<file path="config.mk">
export PLATFORM = asap7
export DESIGN_NAME = alu_sequencer
export DESIGN_NICKNAME = d
export VERILOG_FILES = /design/src/rtl/alu_sequencer.sv
export SDC_FILE = /design/constraint.sdc
export NUM_CORES = 1
export LEC_CHECK = 0
export ABC_AREA = 1
export BUFFER_PORTS_ARGS = -buffer_cell BUFx2_ASAP7_75t_R
export CAP_MARGIN = 40
export CORE_UTILIZATION = 30
export CORNER = BC
export DETAILED_ROUTE_END_ITERATION = 7
export SLEW_MARGIN = 20
export SYNTH_ARGS = -nofsm -noshare
export SYNTH_HDL_FRONTEND = slang
export SYNTH_SLANG_ARGS = --single-unit
</file>
<file path="constraint.sdc">
# times in ps, capacitances in fF
create_clock -name clk -period 430 [get_ports clk]
set_input_delay 43 -clock clk [delete_from_list [all_inputs] [get_ports clk]]
set_output_delay 43 -clock clk [all_outputs]
set_load 3 [all_outputs]
</file>
<file path="src/rtl/alu_sequencer.sv">
// alu_sequencer: command front-end for the 16-bit ALU.
// Issues one op at a time, waits for fin or settle, returns result.
module alu_sequencer #(
    parameter int ALU_REG_LAT = 2,
    parameter int TIMEOUT     = 64
) (
    input  logic        clk,
    input  logic        rst,
    input  logic        req_valid,
    output logic        req_ready,
    input  logic [3:0]  req_op,
    input  logic [15:0] req_a,
    input  logic [15:0] req_b,
    input  logic        req_sh,
    input  logic [3:0]  req_pos,
    output logic [3:0]  alu_control,
    output logic [15:0] alu_nr1,
    output logic [15:0] alu_nr2,
    output logic        alu_sh,
    output logic [3:0]  alu_pos,
    output logic        alu_bgn,
    input  logic        alu_fin,
    input  logic [31:0] alu_outbus,
    input  logic        alu_carry,
    input  logic        alu_borrow,
    output logic        resp_valid,
    input  logic        resp_ready,
    output logic [31:0] resp_data,
    output logic [1:0]  resp_flags,
    output logic        resp_err
);

    localparam int CMAX = (TIMEOUT > ALU_REG_LAT) ? TIMEOUT : ALU_REG_LAT;
    localparam int CW   = $clog2(CMAX + 1);

    typedef enum logic [2:0] {
        IDLE,
        ISSUE,
        WAIT_FIN,
        SETTLE,
        RESP
    } state_t;

    state_t        state;
    state_t        state_nxt;
    logic [CW-1:0] cnt;
    logic          multi;
    logic          req_bad;
    logic          accept;
    logic          timed_out;
    logic          settle_done;

    // divide/multiply need the start pulse and a fin wait
    assign multi       = (alu_control == 4'd0) || (alu_control == 4'd1);
    assign req_bad     = (req_op > 4'd6) ||
                         ((req_op == 4'd0) && (req_b == 16'd0));
    assign accept      = (state == IDLE) && req_valid;
    assign timed_out   = (cnt == CW'(TIMEOUT));
    assign settle_done = (cnt == CW'(ALU_REG_LAT));

    // state register
    always_ff @(posedge clk or posedge rst) begin
        if (rst) state <= IDLE;
        else     state <= state_nxt;
    end

    // next-state and handshake outputs
    always_comb begin
        state_nxt  = state;
        req_ready  = 1'b0;
        resp_valid = 1'b0;
        alu_bgn    = 1'b0;
        unique case (state)
            IDLE: begin
                req_ready = 1'b1;
                if (req_valid) state_nxt = req_bad ? RESP : ISSUE;
            end
            ISSUE: begin
                alu_bgn   = multi;
                state_nxt = multi ? WAIT_FIN : SETTLE;
            end
            WAIT_FIN: begin
                if (alu_fin)        state_nxt = SETTLE;
                else if (timed_out) state_nxt = RESP;
            end
            SETTLE: begin
                if (settle_done) state_nxt = RESP;
            end
            RESP: begin
                resp_valid = 1'b1;
                if (resp_ready) state_nxt = IDLE;
            end
            default: state_nxt = IDLE;
        endcase
    end

    // per-state cycle counter, 1 on the first cycle of each state
    always_ff @(posedge clk or posedge rst) begin
        if (rst) begin
            cnt <= '0;
        end else if (state_nxt != state) begin
            cnt <= CW'(1);
        end else if (state == WAIT_FIN || state == SETTLE) begin
            cnt <= cnt + CW'(1);
        end
    end

    // request capture; these registers drive the ALU directly
    always_ff @(posedge clk or posedge rst) begin
        if (rst) begin
            alu_control <= '0;
            alu_nr1     <= '0;
            alu_nr2     <= '0;
            alu_sh      <= 1'b0;
            alu_pos     <= '0;
        end else if (accept) begin
            alu_control <= req_op;
            alu_nr1     <= req_a;
            alu_nr2     <= req_b;
            alu_sh      <= req_sh;
            alu_pos     <= req_pos;
        end
    end

    // response capture: error paths zero the payload
    always_ff @(posedge clk or posedge rst) begin
        if (rst) begin
            resp_data  <= '0;
            resp_flags <= '0;
            resp_err   <= 1'b0;
        end else if ((accept && req_bad) ||
                     (state == WAIT_FIN && !alu_fin && timed_out)) begin
            resp_data  <= '0;
            resp_flags <= '0;
            resp_err   <= 1'b1;
        end else if (state == SETTLE && settle_done) begin
            resp_data  <= alu_outbus;
            resp_flags <= {alu_borrow, alu_carry};
            resp_err   <= 1'b0;
        end
    end

endmodule

</file>
==> results of run 1 <==
[worst paths after layout]
kind / startpoint / end / slack (ps) / cells after the start
hold reg to reg: resp_err / resp_err / 46 / 2
hold / removal: alu_outbus[12] / resp_data[12] / 4 / 2
max in group asynchronous: rst / alu_nr1[4] / 347 / 3
setup reg to reg: state[1] / cnt[3] / 133 / 7
min in group asynchronous: rst / resp_flags[0] / 8 / 2
setup / recovery: state[1] / cnt[3] / 133 / 7
[power by group]
part | switching [mW] | internal, mW
Clock | 0.114 | 0.104
Combinational | 0.394 | 0.273
Sequential | 0.0453 | 0.407
Total | 0.554 | 0.785
[critical path, delay by kind of cell, from the launching register on]
kind / cells / cell delay [ps]
AND/OR/NAND/NOR: 5 / 159
flip-flops: 1 / 64
AO/OA/AOI/OAI: 1 / 31
buffers and inverters: 1 / 31
[per-stage QoR]
| step | hold slack (ps) | cell area, µm² | setup WS, ps | power, mW |
|---|---|---|---|---|
| floorplan | 46.4 | 65.4 | 208 | 0.963 |
| global placement | 46.1 | 78.5 | 136 | 1.12 |
| detailed placement | 45.9 | 78.8 | 129 | 1.13 |
| CTS | 2.75 | 81.1 | 126 | 1.35 |
| global route | 1.01 | 81.1 | 119 | 1.39 |
| finish | 4.47 | 81.1 | 133 | 1.34 |
[synthesized netlist by cell type, types with 3 or more instances]
master | instances | area (µm²)
AND3x1 | 50 | 4.37
AO21x1 | 42 | 3.67
AO22x1 | 5 | 0.656
AO22x2 | 27 | 3.94
AOI21x1 | 6 | 0.700
BUFx2 | 15 | 1.09
BUFx6f | 5 | 0.729
DFFASRHQNx1 | 86 | 32.6
INVx1 | 89 | 3.89
NAND2x1 | 21 | 1.84
NAND2x2 | 5 | 0.729
NOR2x1 | 20 | 1.75
NOR2x2 | 3 | 0.437
NOR3x1 | 7 | 1.12
OAI21x1 | 9 | 1.05
XOR2x2 | 4 | 0.642
[area by class of cell]
| class | count | area share (%) |
|---|---|---|
| multi-input combinational | 215 | 28.3 |
| timing repair buffer | 163 | 15.0 |
| sequential | 86 | 40.2 |
| inverter | 94 | 5.27 |
| clock buffer | 12 | 2.00 |
| tap | 104 | 3.74 |
| clock inverter | 4 | 0.755 |
| tie | 86 | 4.64 |
[cells in the final DEF, fill, tap and decap left out, types with 4 or more instances in the layout]
cell type,n
NOR3x1,7
NAND2x1,21
AO21x1,42
DFFASRHQNx1,86
AOI21x1,6
BUFx2,158
AO22x1,5
BUFx4,9
TIEHIx1,86
AND3x1,50
AO22x2,27
OAI21x1,9
INVx1,88
NAND2x2,5
NOR2x1,20
BUFx3,4
XOR2x2,4
[flip-flops by register name (all words and copies together), names as in the netlist]
signal and cells:
resp_data 32, state 3, cnt 7, alu_pos 4, alu_control 4, alu_nr2 16
alu_nr1 16, resp_err 1, alu_sh 1, resp_flags 2
[kinds of logic (layout without fill, tap and decap cells)]
kind of cell | after synthesis | after routing
buffers and inverters | 114 | 273
other | 1 | 86
xor gates and xnor gates | 7 | 7
AOI/OAI and AO/OA | 93 | 93
DFF | 86 | 86
and+or+nand+nor | 115 | 115
[layer usage]
metal	part of all wire (%)	routed length (µm)	vias to the layer above	global-route usage, %
M2	38	552	2501	15.1
M7	0	0	-	0
M4	12	176	91	2.79
M1	-	-	1721	-
M3	44	644	318	12.3
M5	6.2	91	0	2.83
M6	0	0	0	0
==> run_results.csv, run 1 <==
group,metric,value,unit
outcome,status,"complete, no violations",
placement,portBuffers,158,
synthesis,synth-compound-area-share,17.1,%
clocking,cts.repair.resized,0,
clocking,hold_buffers,0,
floorplanning,dieWidth,16.3,µm
worst_setup_path,critPathCaptureType,"register",
timing,grt_setup_unrepaired,"no",
floorplanning,die_area,267,µm²
clocking,h-tree-depth,3,
route,antenna_left,0,
final_layout,multiInputGateArea,23.0,µm²
min_path,hold_class,"input port to register",
synthesis,yosys.area_share.simple,18.3,%
grt,grt_overflow,0,
worst_setup_path,cpPeakStageDelay,64,ps
timing,tightest_slew,115,ps
placement,dp_cells,748,
grt,track_usage,6.68,%
worst_setup_path,cp.arrival,340,ps
final_layout,syn_to_final_growth,31.4,%
clocking,cts_inserted_buffers,9,
clocking,root_buffer,"BUFx4",
synthesis,synth_warnings,1,
synthesis,synth.cell_area,61.7,µm²
timing,hold_viol,0,
timing,relSlewSlack,63.9,%
synthesis,avgSynthCellArea,0.148,µm²
route,firstDrtPassIters,4,
placement,dp_hpwl,1120,µm
floorplanning,floorplan.initialDensity,30.7,%
floorplanning,fp.coreArea,201,µm²
floorplanning,row_count,52,
timing,finalSetupTns,0,ps
synthesis,async_flop_share,100,%
final_layout,layoutNonFillerInstCount,764,
worst_setup_path,cp_max_fo,43,
pwr,power_leakage,37.0,nW
pwr,max-vdd-ir-drop,3320,µV
grt,grt_pass1_wl,2260,µm
placement,gp_congestion,0.560,
synthesis,ys_types,31,
grt,grt_max_degree,44,
route,viasPerCell,6.06,
final_layout,final_util,40.3,%
route,drc_errors,0,
synthesis,synth-seq-cells,86,
synthesis,yosys.area_share.xor_xnor,1.84,%
floorplanning,die_y,16.3,µm
clocking,clk_path_buf_depth,2,
clocking,cts_tree,"done",
flow_run,maxCapViolCount,0,
clocking,post-cts-setup-buffers,0,
worst_setup_path,path_class,"register to register",
timing,clock-skew-final,3.96,ps
timing,finalSetupViolCount,0,
route,routed_wl,1470,µm
floorplanning,boundaryPins,159,
synthesis,synthAdderAreaFrac,0,%
worst_setup_path,crit_required,473,ps
route,first_iter_violations,79,
final_layout,drive_gt1_share,35.0,%
timing,layout_worst_path_cycle_share,69.0,%
synthesis,ys.flop_type,"DFFASRHQNx1",
synthesis,netlist_instances,416,
worst_setup_path,cp-start-kind,"register",
final_layout,regArea,32.6,µm²
final_layout,nets,735,
timing,max_freq,3.37,GHz
pwr,p_per_area,16500,nW/µm²
clocking,cts_sinks,86,
timing,finalCriticalPeriod,297,ps
synthesis,ys_seq_area_share,52.8,%
synthesis,synth_comb_area_leader,"simple AND/OR/NAND/NOR gates",
route,vias,4631,
clocking,path_clk_slew,21,ps
clocking,clk_latency,50,ps
worst_setup_path,critPathSlowestCell,"DFFASRHQNx1",
final_layout,antennaDiodeCount,0,
grt,grt_pass1_vias,4509,
worst_setup_path,crit_chain,"AND2x4 > AND3x1 > INVx5 > OAI21x1 > NOR2x2 > NAND2x2 > NOR3x1",
timing,slew_violations,0,
route,wire_per_inst,1.92,µm
final_layout,fill_cells,990,
No activity file was read; power rests on OpenSTA's default activity.
==> inputs of run 2 (changes only) <==
clock period = 310 ps   (was 430 ps; I/O delays follow)
==> run 2 against run 1 <==
Net effect:
- die area did not move
- via count is 6.5% higher
- clock skew fell by 0.27 ps
- worst hold slack got worse by 2.6 ps
- non-clock buffer count increased by 59
- cell count rose by 7.7%
- register-to-register slack got worse by 100 ps
- critical endpoint unchanged
- highest routed layer unchanged
==> run_results.csv, run 2 (synthesized netlist as in run 1, its figures left out) <==
group,metric,value,unit
final_layout,multiInputGateArea,23.0,µm²
floorplanning,floorplan.initialDensity,30.7,%
flow_run,maxCapViolCount,0,
pwr,intPower,1.04,mW
timing,hold_ws,1.88,ps
worst_setup_path,critPathCaptureType,"register",
grt,grt_max_degree,42,
clocking,clk_latency,50,ps
route,firstDrtPassIters,3,
worst_setup_path,path_class,"register to register",
timing,grt_setup_unrepaired,"no",
placement,placed_cell_area,78.7,µm²
pwr,power_leakage,38.9,nW
final_layout,largest_registers,"resp_data x32, alu_nr1 x16, alu_nr2 x16",
final_layout,largest_reg_flops,32,
pwr,swShare,42.8,%
floorplanning,boundaryPins,159,
timing,finalCriticalPeriod,282,ps
grt,track_usage,6.86,%
worst_setup_path,cp_max_fo,36,
outcome,status,"complete, no violations",
final_layout,syn_to_final_growth,38.0,%
timing,slew_violations,0,
min_path,hold_class,"input port to register",
timing,max_freq,3.55,GHz
final_layout,fill_cells,1024,
final_layout,final_cell_mix,"216 x BUFx2, 88 x INVx1, 86 x DFFASRHQNx1, 86 x TIEHIx1, 50 x AND3x1",
final_layout,regArea,32.6,µm²
clocking,post-cts-setup-buffers,0,
pwr,clockPowerShare,13.9,%
route,drc_errors,0,
pwr,p_total,1.82,mW
timing,finalSetupViolCount,0,
final_layout,drive_gt1_share,40.3,%
grt,use_m2,15.5,%
worst_setup_path,cp-start-kind,"register",
timing,tightest_slew,143,ps
timing,finalSetupTns,0,ps
route,antenna_left,0,
worst_setup_path,crit_required,354,ps
clocking,path_clk_slew,24,ps
clocking,cts_sinks,86,
timing,hold_viol,0,
route,wire_per_inst,1.85,µm
route,vias,4930,
grt,grt.m4_usage,2.79,%
route,routed_wl,1520,µm
final_layout,largest_register,"resp_data",
pwr,max-vdd-ir-drop,3920,µV
final_layout,antennaDiodeCount,0,
floorplanning,fp.coreArea,201,µm²
final_layout,layout_commonest_cell,"BUFx2",
floorplanning,row_count,52,
placement,dp_cells,749,
final_layout,nets,794,
route,first_iter_violations,98,
clocking,cts_inserted_buffers,9,
final_layout,layoutNonFillerInstCount,823,
final_layout,fin_area,85.1,µm²
placement,portBuffers,158,
grt,grt_pass1_wl,2320,µm
timing,layout_worst_path_cycle_share,90.9,%
pwr,switchingPower,0.781,mW
clocking,cts_tree,"done",
pwr,power_frac_comb,51.7,%
clocking,clk_path_buf_depth,2,
clocking,h-tree-depth,3,
timing,relSlewSlack,55.3,%
clocking,root_buffer,"BUFx4",
pwr,seqPwrFrac,34.4,%
grt,grt_pass1_vias,4620,
placement,gp_congestion,0.562,
floorplanning,die_y,16.3,µm
min_path,holdPathStages,3,
grt,grt.busiest_layer,"M2",
grt,grt_overflow,0,
timing,clock-skew-final,3.69,ps
placement,dp_hpwl,1130,µm
worst_setup_path,cp.arrival,325,ps
floorplanning,dieWidth,16.3,µm
grt,grtUsagem3,12.8,%
route,viasPerCell,5.99,
pwr,p_per_area,21400,nW/µm²
worst_setup_path,reg2reg_depth,7,
floorplanning,die_area,267,µm²
## run 2: cell types whose count changed in the layout (fill, tap and decap cells not counted), sizes merged
cell | before | now
BUF | 175 | 231
CKINVDC | 1 | 3
INV | 97 | 98
## run 2: critical path: stages, from the launching register on
cell	delay, ps
DFFASRHQNx1	64
AND2x4	23
AND3x1	39
INVx5	19
OAI21x1	24
NOR2x2	43
NAND2x2	40
NOR3x1	18
## run 2: metal layers
metal | share of wire, % | wire (µm)
M7 | 0 | 0
M6 | 0 | 0
M5 | 5.9 | 89
M4 | 11 | 165
M3 | 45 | 680
M2 | 38 | 585
## run 2: worst paths after layout
check	startpoint	endpoint	slack, ps
worst max-delay path	state[1]	cnt[3]	28
worst min-delay path	req_b[3]	alu_nr2[3]	2
worst max register to register	state[1]	cnt[3]	28
worst min register to register	resp_data[6]	resp_data[6]	46
max in group asynchronous	rst	resp_data[8]	227
min in group asynchronous	rst	alu_nr1[0]	6
## run 2: power groups by stage
stage / clock, mW / sequential, mW / combinational, mW
after floorplan: 0 / 0.630 / 0.707
after global placement: 0 / 0.640 / 0.924
after detailed placement: 0 / 0.641 / 0.930
after CTS: 0.259 / 0.629 / 0.949
after global routing: 0.272 / 0.635 / 0.987
final: 0.253 / 0.628 / 0.943
## run 2: area by class of cell
type,count,share of cell area [%]
sequential,86,38.3
multi-input combinational,215,27.0
timing repair buffer,222,19.1
inverter,94,5.02
tie,86,4.42
tap,104,3.56
clock inverter,7,1.52
clock buffer,9,1.08
## run 2: timing repair
item                       in CTS  in global routing
setup endpoints to repair       0                  0
hold endpoints to repair       53                  5
gates resized for setup         0                  0
hold buffers                   53                  5
## run 2: through the flow
| stage | setup WS [ps] | utilization [%] |
|---|---|---|
| 2_1_floorplan | 88.0 | - |
| 3_3_place_gp | 37.4 | 39.2 |
| 3_5_place_dp | 31.6 | 39.2 |
| 4_1_cts | 28.7 | 42.2 |
| 5_1_grt | 20.3 | 42.4 |
| 6_report | 28.3 | 42.4 |
==> inputs of run 3 (changes only) <==
ABC_AREA = unset   (was 1)
==> run 3 against run 2 <==
Net effect:
- count of clock-buffer cells in the layout grew 3
- worst hold slack gained 3.1 ps
- register-to-register slack gained 26 ps
- global-route usage shrank 0.061 points
- maximum frequency grew 10%
- area after synthesis shrank 0.57%
- first-iteration DRC count grew 35%
- critical path type unchanged
- largest cell class unchanged
- largest power group unchanged
- highest routed layer unchanged
==> run_results.csv, run 3 <==
group,metric,value,unit
outcome,status,"complete, no violations",
synthesis,ys_top_cells_by_count,"86 x DFFASRHQNx1, 86 x INVx1, 45 x OA21x2, 42 x OR2x2, 41 x OR3x1",
floorplanning,boundaryPins,159,
worst_setup_path,critPathSlowestCell,"DFFASRHQNx1",
clocking,h-tree-depth,3,
final_layout,largest_registers,"resp_data x32, alu_nr1 x16, alu_nr2 x16",
synthesis,ys_types,29,
synthesis,synth_comb_area_leader,"simple AND/OR/NAND/NOR gates",
synthesis,async_flop_share,100,%
clocking,clk_path_buf_depth,2,
timing,grt_setup_unrepaired,"no",
worst_setup_path,critPathCaptureType,"register",
route,vias,4855,
clocking,cts_tree,"done",
route,firstDrtPassIters,4,
timing,relSlewSlack,58.0,%
route,antenna_left,0,
synthesis,ys.flop_type,"DFFASRHQNx1",
min_path,hold_class,"input port to register",
route,first_iter_violations,132,
worst_setup_path,cp_max_fo,40,
synthesis,ys_seq_area_share,53.1,%
synthesis,yosys.area_share.xor_xnor,0.784,%
route,viasPerCell,6.31,
pwr,clockPowerShare,12.5,%
clocking,cts_inserted_buffers,9,
synthesis,synth-seq-cells,86,
floorplanning,die_area,266,µm²
worst_setup_path,cp_top_family,"compound AO/OA/AOI/OAI gates",
placement,gp_congestion,0.547,
floorplanning,die_y,16.3,µm
clocking,clk_latency,48,ps
timing,clock-skew-final,3.20,ps
timing,max_freq,3.92,GHz
clocking,hold_buffers,0,
floorplanning,fp.coreArea,200,µm²
pwr,power_leakage,39.0,nW
timing,layout_worst_path_cycle_share,82.3,%
final_layout,layoutNonFillerInstCount,769,
timing,tightest_slew,135,ps
flow_run,maxCapViolCount,0,
clocking,path_clk_slew,20,ps
timing,setup_ws,54.7,ps
synthesis,synth_top_area_share,53.1,%
placement,preCtsSetupSlack,65.9,ps
timing,slew_violations,0,
final_layout,layout_commonest_cell,"BUFx2",
pwr,seqPwrFrac,36.3,%
synthesis,avgSynthCellArea,0.145,µm²
pwr,intPower,1.31,mW
pwr,switchingPower,0.811,mW
synthesis,synthAdderAreaFrac,0,%
final_layout,fill_cells,1008,
timing,finalSetupTns,0,ps
grt,grt_max_degree,43,
placement,portBuffers,158,
grt,track_usage,6.80,%
placement,dp_cells,753,
floorplanning,row_count,52,
grt,grt_pass1_wl,2330,µm
synthesis,synth-compound-area-share,16.7,%
timing,hold_ws,4.96,ps
final_layout,nets,740,
clocking,post-cts-setup-buffers,0,
worst_setup_path,cp-start-kind,"register",
clocking,cts.repair.resized,0,
pwr,swShare,38.2,%
worst_setup_path,crit_required,353,ps
clocking,cts_sinks,86,
final_layout,drive_gt1_share,47.5,%
route,routed_wl,1490,µm
final_layout,syn_to_final_growth,30.2,%
timing,hold_viol,0,
synthesis,synth_area_leaders,"DFFASRHQNx1 53%, OA21x2 7.5%, OA211x2 6.8%",
final_layout,largest_reg_flops,32,
grt,grt_pass1_vias,4640,
synthesis,yosys.area_share.simple,19.5,%
synthesis,synth.cell_area,61.4,µm²
worst_setup_path,cpPeakStageDelay,71,ps
synthesis,netlist_instances,424,
timing,finalCriticalPeriod,255,ps
worst_setup_path,path_class,"register to register",
synthesis,synth_warnings,1,
final_layout,antennaDiodeCount,0,
timing,finalSetupViolCount,0,
clocking,root_buffer,"BUFx4",
floorplanning,floorplan.initialDensity,30.7,%
worst_setup_path,cp.arrival,299,ps
pwr,p_total,2.12,mW
worst_setup_path,critPathBufInv,1,
synthesis,yosysTopAreaCell,"DFFASRHQNx1",
pwr,max-vdd-ir-drop,5910,µV
worst_setup_path,crit_chain,"INVx5 > OR5x1 > OR4x1 > OA21x2 > OA211x2",
placement,dp_hpwl,1120,µm
pwr,power_frac_comb,51.1,%
final_layout,largest_register,"resp_data",
pwr,p_per_area,26600,nW/µm²
grt,grt_overflow,0,
route,wire_per_inst,1.93,µm
final_layout,final_cell_mix,"159 x BUFx2, 86 x DFFASRHQNx1, 86 x TIEHIx1, 85 x INVx1, 45 x OA21x2",
floorplanning,dieWidth,16.3,µm
route,drc_errors,0,
[run 3: changes by cell type after synthesis, moves of 6 or more]
cell	before	now
OA21x2	0	45
AND3x1	50	9
OR2x2	2	42
OR3x1	1	41
AO21x1	42	4
OA211x2	0	36
AO22x2	27	0
NOR2x1	20	2
NAND2x1	21	5
AND4x1	0	8
OR4x1	2	10
OAI21x1	9	2
AOI21x1	6	0
NOR3x1	7	1
[run 3: worst paths after layout]
path                                start  slack, ps  depth (start not counted)             to
worst min-delay path            req_a[15]          5                          3    alu_nr1[15]
worst min register to register   resp_err         49                          2       resp_err
max in group asynchronous             rst        227                          3    alu_nr1[10]
worst max-delay path             state[0]         55                          5  resp_data[18]
worst max register to register   state[0]         55                          5  resp_data[18]
min in group asynchronous             rst          7                          2  resp_data[21]
[run 3: metrics by stage]
stage / cell area, µm² / utilization (%)
final: 79.9 / 39.9
after floorplan: 65.1 / -
after global routing: 79.9 / 39.9
after CTS: 79.9 / 39.9
after detailed placement: 78.1 / 39.0
after global placement: 78.1 / 39.0
[run 3: logic make-up (layout without fill, tap and decap cells)]
kind of cell | count (synthesis) | count (layout)
AO/OA/AOI/OAI | 92 | 92
XOR/XNOR | 3 | 3
flip-flops | 86 | 86
AND/OR/NAND/NOR | 130 | 130
other | 1 | 86
buffers and inverters | 112 | 268
[run 3: routing by layer]
| metal | global-route usage (%) | vias to the layer above | routed length [µm] |
|---|---|---|---|
| M1 | - | 1789 | - |
| M2 | 16.2 | 2621 | 582 |
| M3 | 11.8 | 385 | 619 |
| M4 | 3.59 | 60 | 220 |
| M5 | 2.17 | 0 | 63 |
| M6 | 0 | 0 | 0 |
| M7 | 0 | - | 0 |
[run 3: power groups by stage]
stage | Combinational [mW] | Clock [mW] | Sequential (mW)
6_report | 1.08 | 0.265 | 0.771
4_1_cts | 1.09 | 0.271 | 0.772
3_3_place_gp | 1.08 | 0 | 0.782
3_5_place_dp | 1.09 | 0 | 0.784
5_1_grt | 1.13 | 0.283 | 0.781
2_1_floorplan | 0.818 | 0 | 0.763
[run 3: final cells by class]
class / count / area [µm²] / area share [%]
sequential: 86 / 32.6 / 40.8
clock buffer: 12 / 1.40 / 1.75
inverter: 87 / 3.88 / 4.86
clock inverter: 4 / 0.350 / 0.438
tap: 104 / 3.03 / 3.80
multi-input combinational: 225 / 22.6 / 28.4
timing repair buffer: 165 / 12.2 / 15.3
tie: 86 / 3.76 / 4.71
[run 3: worst reg2reg max path: cells and delay by family (launching register included)]
family | cells | stage delay [ps]
and+or+nand+nor | 2 | 65
DFF | 1 | 71
buffers and inverters | 1 | 12
AOI/OAI and AO/OA | 2 | 103
